[src/rtl/gshare_pkg.sv]
// Shared constants and in-flight entry layout for the gshare predictor and its tracker.
package gshare_pkg;

  localparam int PC_W   = 7;
  localparam int HIST_W = 7;

  // One in-flight branch: its PC, the prediction handed to fetch, and the
  // pre-update global history the predictor used for that prediction.
  typedef struct packed {
    logic [PC_W-1:0]   pc;
    logic              pred;
    logic [HIST_W-1:0] hist;
  } inflight_entry_t;

endpackage

[src/rtl/gshare_branch_tracker_if.sv]
// Predict/train bus between the tracker (master) and the gshare predictor (slave).
interface gshare_branch_tracker_if;
  import gshare_pkg::*;

  logic              predict_valid;
  logic [PC_W-1:0]   predict_pc;
  logic              predict_taken;
  logic [HIST_W-1:0] predict_history;

  logic              train_valid;
  logic [PC_W-1:0]   train_pc;
  logic              train_taken;
  logic              train_mispredicted;
  logic [HIST_W-1:0] train_history;

  modport master (
    output predict_valid, predict_pc,
    input  predict_taken, predict_history,
    output train_valid, train_pc, train_taken, train_mispredicted, train_history
  );

  modport slave (
    input  predict_valid, predict_pc,
    output predict_taken, predict_history,
    input  train_valid, train_pc, train_taken, train_mispredicted, train_history
  );

endinterface

[src/rtl/branch_inflight_fifo.sv]
// In-order queue of in-flight branches: push at tail, pop at head, clear on flush.
module branch_inflight_fifo
  import gshare_pkg::*;
#(
  parameter  int DEPTH = 4,
  localparam int PTR_W = $clog2(DEPTH),
  localparam int CNT_W = PTR_W + 1
) (
  input  logic            clk,
  input  logic            rst,
  input  logic            push,
  input  inflight_entry_t push_data,
  input  logic            pop,
  input  logic            clear,
  output inflight_entry_t head,
  output logic            full,
  output logic            empty,
  output logic [CNT_W-1:0] count
);

  inflight_entry_t  mem [DEPTH];
  logic [PTR_W-1:0] wr_ptr;
  logic [PTR_W-1:0] rd_ptr;
  logic [CNT_W-1:0] cnt;
  logic             do_push;
  logic             do_pop;

  assign full    = (cnt == CNT_W'(DEPTH));
  assign empty   = (cnt == '0);
  assign count   = cnt;
  assign head    = mem[rd_ptr];
  assign do_push = push && !full;
  assign do_pop  = pop && !empty;

  // Pointer and occupancy bookkeeping; clear drops every entry at once.
  always_ff @(posedge clk) begin
    if (rst || clear) begin
      wr_ptr <= '0;
      rd_ptr <= '0;
      cnt    <= '0;
    end else begin
      if (do_push) wr_ptr <= wr_ptr + PTR_W'(1);
      if (do_pop)  rd_ptr <= rd_ptr + PTR_W'(1);
      unique case ({do_push, do_pop})
        2'b10:   cnt <= cnt + CNT_W'(1);
        2'b01:   cnt <= cnt - CNT_W'(1);
        default: cnt <= cnt;
      endcase
    end
  end

  // Entry storage write.
  // NOTE: storage is deliberately not reset; the pointers alone define which
  // entries are live, so stale contents are never observed.
  always_ff @(posedge clk) begin
    if (do_push) mem[wr_ptr] <= push_data;
  end

endmodule

[src/rtl/gshare_branch_tracker.sv]
// Fetch-side initiator for the gshare predictor: forwards predict requests,
// tracks in-flight branches in order, and issues train/flush on resolution.
module gshare_branch_tracker
  import gshare_pkg::*;
#(
  parameter int DEPTH = 4
) (
  input  logic                   clk,
  input  logic                   rst,
  input  logic                   fetch_valid,
  input  logic [PC_W-1:0]        fetch_pc,
  output logic                   fetch_ready,
  output logic                   fetch_pred_taken,
  input  logic                   resolve_valid,
  input  logic                   resolve_taken,
  output logic                   flush,
  output logic                   resolve_err,
  output logic [$clog2(DEPTH):0] count,
  gshare_branch_tracker_if.master bus
);

  inflight_entry_t head;
  inflight_entry_t push_entry;
  logic            full;
  logic            empty;
  logic            res_fire;
  logic            mispredict;
  logic            mp_fire;
  logic            push;

  // A mispredict flushes the queue this cycle, so a concurrent fetch is refused
  // rather than queued behind a flush that would discard it.
  assign res_fire    = resolve_valid && !empty;
  assign mispredict  = (head.pred != resolve_taken);
  assign mp_fire     = res_fire && mispredict;
  assign fetch_ready = !full && !mp_fire;
  assign push        = fetch_valid && fetch_ready;

  assign bus.predict_valid = push;
  assign bus.predict_pc    = fetch_pc;
  assign fetch_pred_taken  = bus.predict_taken;

  assign push_entry = '{pc: fetch_pc, pred: bus.predict_taken, hist: bus.predict_history};

  branch_inflight_fifo #(.DEPTH(DEPTH)) u_fifo (
    .clk       (clk),
    .rst       (rst),
    .push      (push),
    .push_data (push_entry),
    .pop       (res_fire),
    .clear     (mp_fire),
    .head      (head),
    .full      (full),
    .empty     (empty),
    .count     (count)
  );

  // Train port, flush and error pulses, one cycle after resolution.
  // NOTE: sequential state uses non-blocking assignments so every register
  // samples the pre-edge values regardless of statement order.
  always_ff @(posedge clk) begin
    if (rst) begin
      bus.train_valid        <= 1'b0;
      bus.train_pc           <= '0;
      bus.train_taken        <= 1'b0;
      bus.train_mispredicted <= 1'b0;
      bus.train_history      <= '0;
      flush                  <= 1'b0;
      resolve_err            <= 1'b0;
    end else begin
      bus.train_valid <= res_fire;
      flush           <= mp_fire;
      resolve_err     <= resolve_valid && empty;
      if (res_fire) begin
        bus.train_pc           <= head.pc;
        bus.train_history      <= head.hist;
        bus.train_taken        <= resolve_taken;
        bus.train_mispredicted <= mispredict;
      end
    end
  end

endmodule
[src/flat_wrapper.sv]
// flat-port wrapper written by rule: the top's interface ports become plain ports
module gshare_branch_tracker_flat import gshare_pkg::*;
#(
  parameter int DEPTH = 4
)
  (clk, rst, fetch_valid, fetch_pc, fetch_ready, fetch_pred_taken, resolve_valid, resolve_taken, flush, resolve_err, count, bus_predict_valid, bus_predict_pc, bus_predict_taken, bus_predict_history, bus_train_valid, bus_train_pc, bus_train_taken, bus_train_mispredicted, bus_train_history);
  gshare_branch_tracker_if bus_i ();
  input  logic clk;
  input  logic rst;
  input  logic fetch_valid;
  input  logic [PC_W-1:0] fetch_pc;
  output logic fetch_ready;
  output logic fetch_pred_taken;
  input  logic resolve_valid;
  input  logic resolve_taken;
  output logic flush;
  output logic resolve_err;
  output logic [$clog2(DEPTH):0] count;
  output wire logic [$bits(bus_i.predict_valid)-1:0] bus_predict_valid;
  output wire logic [$bits(bus_i.predict_pc)-1:0] bus_predict_pc;
  input wire logic [$bits(bus_i.predict_taken)-1:0] bus_predict_taken;
  input wire logic [$bits(bus_i.predict_history)-1:0] bus_predict_history;
  output wire logic [$bits(bus_i.train_valid)-1:0] bus_train_valid;
  output wire logic [$bits(bus_i.train_pc)-1:0] bus_train_pc;
  output wire logic [$bits(bus_i.train_taken)-1:0] bus_train_taken;
  output wire logic [$bits(bus_i.train_mispredicted)-1:0] bus_train_mispredicted;
  output wire logic [$bits(bus_i.train_history)-1:0] bus_train_history;
  assign bus_predict_valid = bus_i.predict_valid;
  assign bus_predict_pc = bus_i.predict_pc;
  assign bus_i.predict_taken = bus_predict_taken;
  assign bus_i.predict_history = bus_predict_history;
  assign bus_train_valid = bus_i.train_valid;
  assign bus_train_pc = bus_i.train_pc;
  assign bus_train_taken = bus_i.train_taken;
  assign bus_train_mispredicted = bus_i.train_mispredicted;
  assign bus_train_history = bus_i.train_history;
  gshare_branch_tracker #(.DEPTH(DEPTH)) u_core (.clk(clk), .rst(rst), .fetch_valid(fetch_valid), .fetch_pc(fetch_pc), .fetch_ready(fetch_ready), .fetch_pred_taken(fetch_pred_taken), .resolve_valid(resolve_valid), .resolve_taken(resolve_taken), .flush(flush), .resolve_err(resolve_err), .count(count), .bus(bus_i));
endmodule
[config.mk]
export PLATFORM = asap7
export DESIGN_NAME = gshare_branch_tracker_flat
export DESIGN_NICKNAME = d
export VERILOG_FILES = /design/src/rtl/gshare_pkg.sv /design/src/rtl/gshare_branch_tracker_if.sv /design/src/rtl/branch_inflight_fifo.sv /design/src/rtl/gshare_branch_tracker.sv /design/src/flat_wrapper.sv
export SDC_FILE = /design/constraint.sdc
export NUM_CORES = 1
export LEC_CHECK = 0
export BUFFER_PORTS_ARGS = -buffer_cell BUFx2_ASAP7_75t_R
export CORE_MARGIN = 1
export CORE_UTILIZATION = 55
export CORNER = BC
export DETAILED_ROUTE_END_ITERATION = 7
export PLACE_DENSITY = 0.86
export RECOVER_POWER = 100
export SETUP_SLACK_MARGIN = 10.0
export SLEW_MARGIN = 15
export SYNTH_ARGS = -nofsm -noshare
export SYNTH_HDL_FRONTEND = slang
export SYNTH_SLANG_ARGS = --single-unit
[constraint.sdc]
# times in ps, capacitances in fF
create_clock -name clk -period 530 [get_ports clk]
set_input_delay 26.5 -clock clk [delete_from_list [all_inputs] [get_ports clk]]
set_output_delay 26.5 -clock clk [all_outputs]
set_load 2 [all_outputs]
==> results.cfg, run 1 <==
[drt]
drc = 0
drt-total-wl_um = 1100
dr.pass1.iters = 4
drtIter0Drc = 108
vias = 4134
wl_per_cell_um = 1.83
viasPerCell = 6.90
postRouteAntennaNets = 0

[synth]
synthTopCellsByArea = DFFHQNx1, AO21x1, INVx1, OA21x2, AND3x1
yosys_warnings = 1
syn_avg_cell_area_um2 = 0.123
synthCells = 479
ys.flop_type = DFFHQNx1
yosys_register_bits = 88
async_reset_ff_frac = 0
synth.top_cell.area_share = 0.436
yosysSeqAreaShare = 0.436
mappedNetlistArea_um2 = 58.9
yosys.area.top_type = DFFHQNx1
synth_nets = 499
ys_types = 28

[global_route]
grt_pass1_vias = 3947
grt_overflow_total = 0
grt_pass1_wl_um = 1800
grt_max_degree = 65
grt_use_total = 0.0917

[critical_path]
r2r_cells = 6
critical_path_required_ps = 571
worstPathCellList = INVx1 > AOI211x1 > OR4x1 > AND4x1 > NAND2x1 > AO21x1
cp-endpoint = u_core.u_fifo.mem[0][14]
r2r_end = u_core.u_fifo.mem[0][14]
r2r_slack_ps = 160
arrival_ps = 411
endpoint_kind = register
critPathLaunchType = register
crit_fanout = 17
critical_path.top_delay_family = simple AND/OR/NAND/NOR gates
cp.depth = 6
path_buf_inv = 1
crit_slowest_cell = DFFHQNx1
crit_type = reg -> reg
cpPeakStageDelay_ps = 79

[status]
status = finished, final reports clean

[final_layout]
nNetsFinal = 538
drive_gt1_frac = 0.296
area_delta_synth_final_pct = 9.13
diodes = 0
num-fill-cells = 563
finalNonFillerCells = 599

[sta]
finalSetupViolCount = 0
slew_headroom = 0.550
maxSlewViolCount = 0
rsz0062_at_grt = no
max_freq_mhz = 2700
min_period_over_period = 0.699
fin_skew_ps = 5.45
finalHoldViolations = 0
tns_ps = 0
worst_slew_pin_slew_ps = 144
period_minus_slack_ps = 370

[die]
design.die.area_um2 = 153
dieWidth_um = 12.4
top_level_ports = 52
start_util = 0.557
core_um2 = 106
rows = 38
die_h_um = 12.4

[place]
dpl.hpwl_um = 733
portBuffers = 51
gp_congestion = 0.530
place_inst = 569

[pwr]
p_leak_nw = 37.9
ir_worst_vdd_mv = 4.98
power_density_mw_per_mm2 = 16700
total_power_mw = 1.07

[clock_network]
postCtsSetupRepairBufs = 0
cts_tree = built
clkSlewWorstSetupHoldPaths_ps = 31
htreeDepth = 3
cts_sinks = 88
tritoncts.num_buffers = 9
cts-root-buf = BUFx2
clk_latency_ps = 50
clk_path_buf_depth = 2

[worst_hold_path]
hp-start = bus_predict_taken
hold_path_class = in -> reg

[job]
maxCapViolCount = 0
==> per-stage QoR <==
step	util	setup slack (ps)	area [um2]	hold slack, ps
floorplan	-	313	58.9	22.8
global placement	0.581	209	61.5	38.5
detailed placement	0.581	199	61.5	39.1
CTS	0.607	197	64.2	0.0998
global route	0.608	152	64.3	0.0812
finish	0.608	160	64.3	2.19
==> report_power, final <==
group	switching [mW]	internal, mW	total [mW]
combinational	0.187	0.203	0.390
clock	0.0879	0.0886	0.177
sequential	0.0632	0.443	0.506
==> Yosys cell counts, types with 3 or more instances <==
| cell | n |
|---|---|
| DFFHQNx1 | 88 |
| INVx1 | 86 |
| AO21x1 | 56 |
| AND3x1 | 39 |
| OA21x2 | 35 |
| OR3x1 | 35 |
| BUFx2 | 29 |
| NAND2x1 | 21 |
| OA211x2 | 19 |
| NOR2x1 | 14 |
| AO32x1 | 13 |
| BUFx6f | 9 |
| AND2x2 | 7 |
| AND4x1 | 4 |
| OR4x1 | 3 |
==> cell usage in the layout, fill, tap and decap left out, types with 3 or more instances in the layout <==
master / instances
NAND2x1: 23
OR3x1: 35
DFFHQNx1: 88
NOR2x1: 14
AND2x2: 9
INVx1: 87
AND4x1: 4
AND3x1: 39
OA21x2: 35
AO32x1: 13
BUFx2: 75
OR4x1: 3
AO21x1: 56
OA211x2: 19
BUFx4f: 3
==> how the worst min path moves through the flow <==
stage	to	slack [ps]	depth (start not counted)
detailed placement	u_core.bus.train_mispredicted	39	2
CTS	u_core.u_fifo.mem[1][1]	0.1	3
finish	u_core.u_fifo.mem[0][7]	2	3
global placement	u_core.flush	39	2
floorplan	u_core.bus.train_mispredicted	23	1
global route	u_core.u_fifo.mem[1][5]	0.08	3
==> tightest hold or removal path: stages <==
cell	delay, ps
BUFx2	14
AND3x1	12
AO21x1	12
==> kinds of logic after synthesis <==
| logic type | share of synthesized area |
|---|---|
| flip-flops | 0.436 |
| AND/OR/NAND/NOR | 0.204 |
| XOR/XNOR | 0.00817 |
| AO/OA/AOI/OAI | 0.227 |
| buffers and inverters | 0.125 |
==> sequential cells by signal, indices dropped and copies added, names as in the netlist, named ones only <==
name,count
u_core.u_fifo.mem,60
u_core.bus.train_history,7
u_core.bus.train_pc,7
u_core.u_fifo.count,3
u_core.u_fifo.rd_ptr,2
u_core.u_fifo.wr_ptr,2
u_core.bus.train_mispredicted,1
u_core.bus.train_taken,1
u_core.bus.train_valid,1
u_core.flush,1
u_core.resolve_err,1
==> timing repair <==
action / CTS / global route
hold endpoints to repair: 12 / 8
hold buffers: 9 / 5
gates resized for setup: 0 / 0
==> layout make-up <==
type                    count  area [um2]  share of cell area
multi-input cells         264        25.6               0.399
clock buffers              14        1.88              0.0293
inverters                  88        3.86              0.0601
well taps                  76        2.22              0.0345
repair buffers             67        4.90              0.0762
clock inverters             2       0.146             0.00227
flip-flops and latches     88        25.7               0.399
==> layer usage <==
layer / wire length [um] / track usage
M7: 0 / 0
M5: 42 / 0.0380
M2: 418 / 0.207
M4: 100 / 0.0198
M6: 0 / 0
M3: 538 / 0.184
Power figures use the tool's default switching activity.
==> inputs of run 2 (changes only) <==
--- a/config.mk
+++ b/config.mk
@@ -7,10 +7,10 @@
 export LEC_CHECK = 0
 export BUFFER_PORTS_ARGS = -buffer_cell BUFx2_ASAP7_75t_R
 export CORE_MARGIN = 1
-export CORE_UTILIZATION = 55
+export CORE_UTILIZATION = 53
 export CORNER = BC
 export DETAILED_ROUTE_END_ITERATION = 7
-export PLACE_DENSITY = 0.86
+export PLACE_DENSITY = 0.87
 export RECOVER_POWER = 100
 export SETUP_SLACK_MARGIN = 10.0
 export SLEW_MARGIN = 15
==> constraint.sdc (replaced) <==
# times in ps, capacitances in fF
create_clock -name clk -period 300 [get_ports clk]
set_input_delay 15 -clock clk [delete_from_list [all_inputs] [get_ports clk]]
set_output_delay 15 -clock clk [all_outputs]
set_load 2 [all_outputs]
==> run 2 against run 1 <==
Critical path depth did not move; core utilization rose by 1.5 points; global-route usage fell by 0.51 points; total power rose by 75%; maximum frequency rose by 32%; clock power rose by 51%; final area rose by 4.1%; clock skew rose by 0.46 ps; hold slack improved by 1.6 ps; combinational power rose by 84%; non-clock buffer count rose by 30; sequential power rose by 75%; critical endpoint is now u_core.u_fifo.mem[3][5]; largest power group unchanged; highest routed layer unchanged.
==> results.cfg, run 2 (synthesis results as in run 1) <==
[die]
top_level_ports = 52
start_util = 0.548
design.die.area_um2 = 157
core_um2 = 107
rows = 38
dieWidth_um = 12.5
die_h_um = 12.5

[sta]
max_freq_mhz = 3580
rsz0062_at_grt = no
worst_slew_pin_slew_ps = 179
finalHoldViolations = 0
maxSlewViolCount = 0
fin_skew_ps = 5.91
tns_ps = 0
period_minus_slack_ps = 280
slew_headroom = 0.441
min_period_over_period = 0.932
setup_ws_ps = 20.4
finalSetupViolCount = 0

[critical_path]
r2r_slack_ps = 20
critical_path.top_delay_family = simple AND/OR/NAND/NOR gates
critPathLaunchType = register
r2r_end = u_core.u_fifo.mem[3][5]
r2r_cells = 6
cpPeakStageDelay_ps = 58
crit_slowest_cell = DFFHQNx1
endpoint_kind = register
crit_type = reg -> reg
critical_path_required_ps = 343
crit_fanout = 15
path_buf_inv = 1
arrival_ps = 322
worstPathCellList = INVx1 > AOI211x1 > OAI21x1 > AND4x1 > AND2x2 > OA21x2

[pwr]
internal_power_mw = 1.24
p_sw_frac = 0.336
switchingPower_mw = 0.630
power_density_mw_per_mm2 = 28000
total_power_mw = 1.87
ir_worst_vdd_mv = 10.5
power.share.combinational = 0.384
seq_power_share = 0.473
clockPowerShare = 0.143
p_leak_nw = 39.3

[job]
maxCapViolCount = 0

[global_route]
grt_overflow_total = 0
grt_max_degree = 65
grt_pass1_wl_um = 1800
grt_pass1_vias = 3901
grt_use_total = 0.0865

[final_layout]
drive_gt1_frac = 0.336
largest_reg_flops = 60
layout_common_cells = BUFx2, DFFHQNx1, INVx1, AO21x1, AND3x1
nNetsFinal = 568
top_register = u_core.u_fifo.mem
num-fill-cells = 550
diodes = 0
top_regs = u_core.u_fifo.mem (60), u_core.bus.train_history (7), u_core.bus.train_pc (7)
finalInstanceArea_um2 = 66.9
area_delta_synth_final_pct = 13.6
final_common_cell = BUFx2

[drt]
drc = 0
drtIter0Drc = 138
drt-total-wl_um = 1110
m4_length_um = 101
dr.pass1.iters = 2
highest_layer = M5
dr_wl_m3_um = 545
vias = 4280
wl_per_cell_um = 1.76
viasPerCell = 6.80
postRouteAntennaNets = 0
wl_m2_um = 429

[status]
status = finished, final reports clean

[place]
portBuffers = 51
dpl.hpwl_um = 746
gp_congestion = 0.515
pre_cts_ws_ps = 36.5
dpl-instance-area_um2 = 62.0

[clock_network]
cts_sinks = 88
tritoncts.num_buffers = 9
clk_latency_ps = 52
cts-resized-gates = 0
postCtsSetupRepairBufs = 0
clkSlewWorstSetupHoldPaths_ps = 36
cts_tree = built
clk_path_buf_depth = 2
cts-root-buf = BUFx2
htreeDepth = 3

[worst_hold_path]
hp-start = bus_predict_history[6]
holdPathStages = 4
min_to = u_core.u_fifo.mem[2][6]
hold_path_class = in -> reg
==> run 2: power groups by stage <==
stage	Combinational, mW	Sequential [mW]	Clock [mW]
global placement	0.692	0.904	0
global route	0.753	0.897	0.281
finish	0.719	0.887	0.267
CTS	0.719	0.887	0.268
detailed placement	0.703	0.907	0
floorplan	0.635	0.890	0
==> run 2: metal layers <==
layer | vias to the layer above | track usage
M1 | 1725 | -
M2 | 2257 | 0.201
M3 | 263 | 0.170
M4 | 35 | 0.0208
M5 | 0 | 0.0304
M6 | 0 | 0
M7 | - | 0
==> run 2: how the worst max path moves through the flow <==
stage	startpoint	endpoint	slack (ps)	cells past startpoint
after floorplan	u_core.u_fifo.count[0]	u_core.u_fifo.wr_ptr[1]	83	7
after global placement	register	u_core.u_fifo.mem[1][12]	44	6
after detailed placement	register	u_core.u_fifo.mem[1][12]	36	6
after CTS	register	u_core.u_fifo.mem[1][4]	34	6
after global routing	register	u_core.u_fifo.mem[3][13]	13	6
final	register	u_core.u_fifo.mem[3][5]	20	6
==> run 2: what timing repair did <==
item | 4_1_cts | 5_1_grt
setup endpoints to repair | 0 | 0
hold buffers | 37 | 2
endpoints found under the hold margin | 66 | 4
==> run 2: worst reg2reg max path, stage delays in order, from the launching register on <==
cell and delay, ps:
DFFHQNx1 58, INVx1 26, AOI211x1 33, OAI21x1 29, AND4x1 57, AND2x2 44, OA21x2 25
==> run 2: layout make-up <==
cell class,instances,area (um2),area share
clock buffer,10,0.889,0.0133
clock inverter,6,1.34,0.0200
inverter,88,3.86,0.0577
multi-input combinational,264,25.7,0.385
sequential,88,25.7,0.383
tap,76,2.22,0.0331
timing repair buffer,97,7.20,0.108
==> run 2: per-stage QoR <==
step | std cells | utilization | hold WS, ps
floorplan | 479 | - | 11.3
CTS | 627 | 0.623 | 0.0420
global placement | 574 | 0.577 | 27.3
detailed placement | 574 | 0.577 | 27.9
global route | 629 | 0.623 | 0.0403
finish | 629 | 0.623 | 3.77
==> inputs of run 3 (changes only) <==
--- a/config.mk
+++ b/config.mk
@@ -12,6 +12,7 @@
 export DETAILED_ROUTE_END_ITERATION = 7
 export PLACE_DENSITY = 0.87
 export RECOVER_POWER = 100
+export REMOVE_ABC_BUFFERS = 1
 export SETUP_SLACK_MARGIN = 10.0
 export SLEW_MARGIN = 15
 export SYNTH_ARGS = -nofsm -noshare
==> run 3 against run 2 <==
Sequential share of layout area rose by 0.26 points; core utilization fell by 0.42 points; combinational power fell by 0.8%; total power rose by 1.6%; non-clock buffer count fell by 3; via count rose by 0.86%; first-iteration DRC count fell by 1.4%; sequential power barely moved; flip-flop and latch count did not move; die area did not move; largest cell class unchanged.
==> results.cfg, run 3 (synthesis results as in run 1) <==
[status]
status = finished, final reports clean

[final_layout]
diodes = 0
layout.area.seq_um2 = 25.7
fin_util = 0.618
nNetsFinal = 565
num-fill-cells = 563
area_delta_synth_final_pct = 12.8
final_common_cell = BUFx2
top_register = u_core.u_fifo.mem
layout_common_cells = BUFx2, DFFHQNx1, INVx1, AO21x1, AND3x1
top_regs = u_core.u_fifo.mem (60), u_core.bus.train_history (7), u_core.bus.train_pc (7)
multi_input_area_um2 = 25.8
largest_reg_flops = 60
drive_gt1_frac = 0.335

[critical_path]
cpPeakStageDelay_ps = 63
r2r_cells = 6
r2r_end = u_core.u_fifo.mem[0][11]
critical_path_required_ps = 340
crit_slowest_cell = DFFHQNx1
endpoint_kind = register
cp.depth = 6
crit_fanout = 15
crit_type = reg -> reg
arrival_ps = 317
cp-endpoint = u_core.u_fifo.mem[0][11]
r2r_slack_ps = 23
worstPathCellList = INVx2 > AOI211x1 > OR4x1 > AND4x1 > NAND2x1 > AO21x1
path_buf_inv = 1
critical_path.top_delay_family = simple AND/OR/NAND/NOR gates
critPathLaunchType = register

[die]
top_level_ports = 52
start_util = 0.548
design.die.area_um2 = 157
rows = 38
dieWidth_um = 12.5
core_um2 = 107
die_h_um = 12.5

[pwr]
power_density_mw_per_mm2 = 28600
p_sw_frac = 0.320
seq_power_share = 0.465
p_leak_nw = 39.7
clockPowerShare = 0.160
switchingPower_mw = 0.609
power.share.combinational = 0.374
ir_worst_vdd_mv = 8.42
internal_power_mw = 1.29

[worst_hold_path]
hold_path_class = in -> reg

[drt]
drt-total-wl_um = 1130
viasPerCell = 6.90
dr.pass1.iters = 3
drtIter0Drc = 136
wl_per_cell_um = 1.80
postRouteAntennaNets = 0
vias = 4317
drc = 0

[sta]
finalSetupViolCount = 0
fin_skew_ps = 4.61
slew_headroom = 0.677
finalHoldViolations = 0
max_freq_mhz = 3610
period_minus_slack_ps = 277
min_period_over_period = 0.924
setup_ws_ps = 22.8
maxSlewViolCount = 0
rsz0062_at_grt = no
worst_slew_pin_slew_ps = 103

[clock_network]
tritoncts.num_buffers = 9
clk_latency_ps = 49
htreeDepth = 3
clkSlewWorstSetupHoldPaths_ps = 34
cts-resized-gates = 0
cts_sinks = 88
cts_hold_buf = 23
cts-root-buf = BUFx2
postCtsSetupRepairBufs = 0
cts_tree = built
clk_path_buf_depth = 2

[place]
gp_congestion = 0.537
pre_cts_ws_ps = 33.1
portBuffers = 51
dpl.hpwl_um = 736

[global_route]
grt_overflow_total = 0
grt_use_total = 0.0877
grt_pass1_wl_um = 1840
grt_max_degree = 65
grt_pass1_vias = 3944

[job]
maxCapViolCount = 0
## run 3: cell types whose count changed in the layout (fill, tap and decap cells not counted), sizes merged
cell / before / now
BUF: 107 / 105
CKINVDC: 3 / 0
INV: 91 / 93
## run 3: routing by layer
layer	global-route usage	vias up	wire, um
M7	0	-	0
M6	0	0	0
M4	0.0206	35	118
M5	0.0289	0	30
M2	0.204	2277	432
M3	0.175	286	546
M1	-	1719	-
## run 3: worst min path at each step
| stage | cells after the start | end | startpoint | slack, ps |
|---|---|---|---|---|
| 3_3_place_gp | 2 | u_core.bus.train_mispredicted | rst | 27 |
| 6_report | 4 | u_core.u_fifo.mem[0][8] | fetch_pc[0] | 2 |
| 5_1_grt | 4 | u_core.u_fifo.mem[0][13] | fetch_pc[5] | 0.2 |
| 2_1_floorplan | 1 | u_core.bus.train_mispredicted | rst | 11 |
| 4_1_cts | 4 | u_core.u_fifo.mem[1][1] | bus_predict_history[1] | 0.2 |
| 3_5_place_dp | 2 | u_core.bus.train_mispredicted | rst | 28 |
## run 3: cell type report
class / instances / area share
clock buffer: 11 / 0.0230
sequential: 88 / 0.386
tap: 76 / 0.0333
timing repair buffer: 94 / 0.105
inverter: 88 / 0.0583
clock inverter: 5 / 0.00592
multi-input combinational: 264 / 0.388
## run 3: power groups by stage
| stage | Clock, mW | Combinational (mW) | Sequential (mW) |
|---|---|---|---|
| final | 0.305 | 0.713 | 0.886 |
| after global routing | 0.319 | 0.749 | 0.896 |
| after CTS | 0.304 | 0.711 | 0.886 |
| after detailed placement | 0 | 0.699 | 0.905 |
| after global placement | 0 | 0.688 | 0.904 |
| after floorplan | 0 | 0.566 | 0.919 |
## run 3: worst register-to-register path, delay by kind of cell, from the launching register on
family          cells  stage delay (ps)
compound gates      2               54
flops               1               63
simple gates        3              132
buf+inv             1               19
## run 3: stage by stage
step           instance area [um2]  cells  setup TNS, ps  hold WS, ps  power [mW]
2_1_floorplan                 55.4    440          -5136         11.3        1.48
3_3_place_gp                  62.1    575              0         27.3        1.59
3_5_place_dp                  62.1    575              0         27.6        1.60
4_1_cts                       65.7    614              0        0.171        1.90
5_1_grt                       66.5    626              0        0.219        1.96
6_report                      66.5    626              0         2.22        1.90
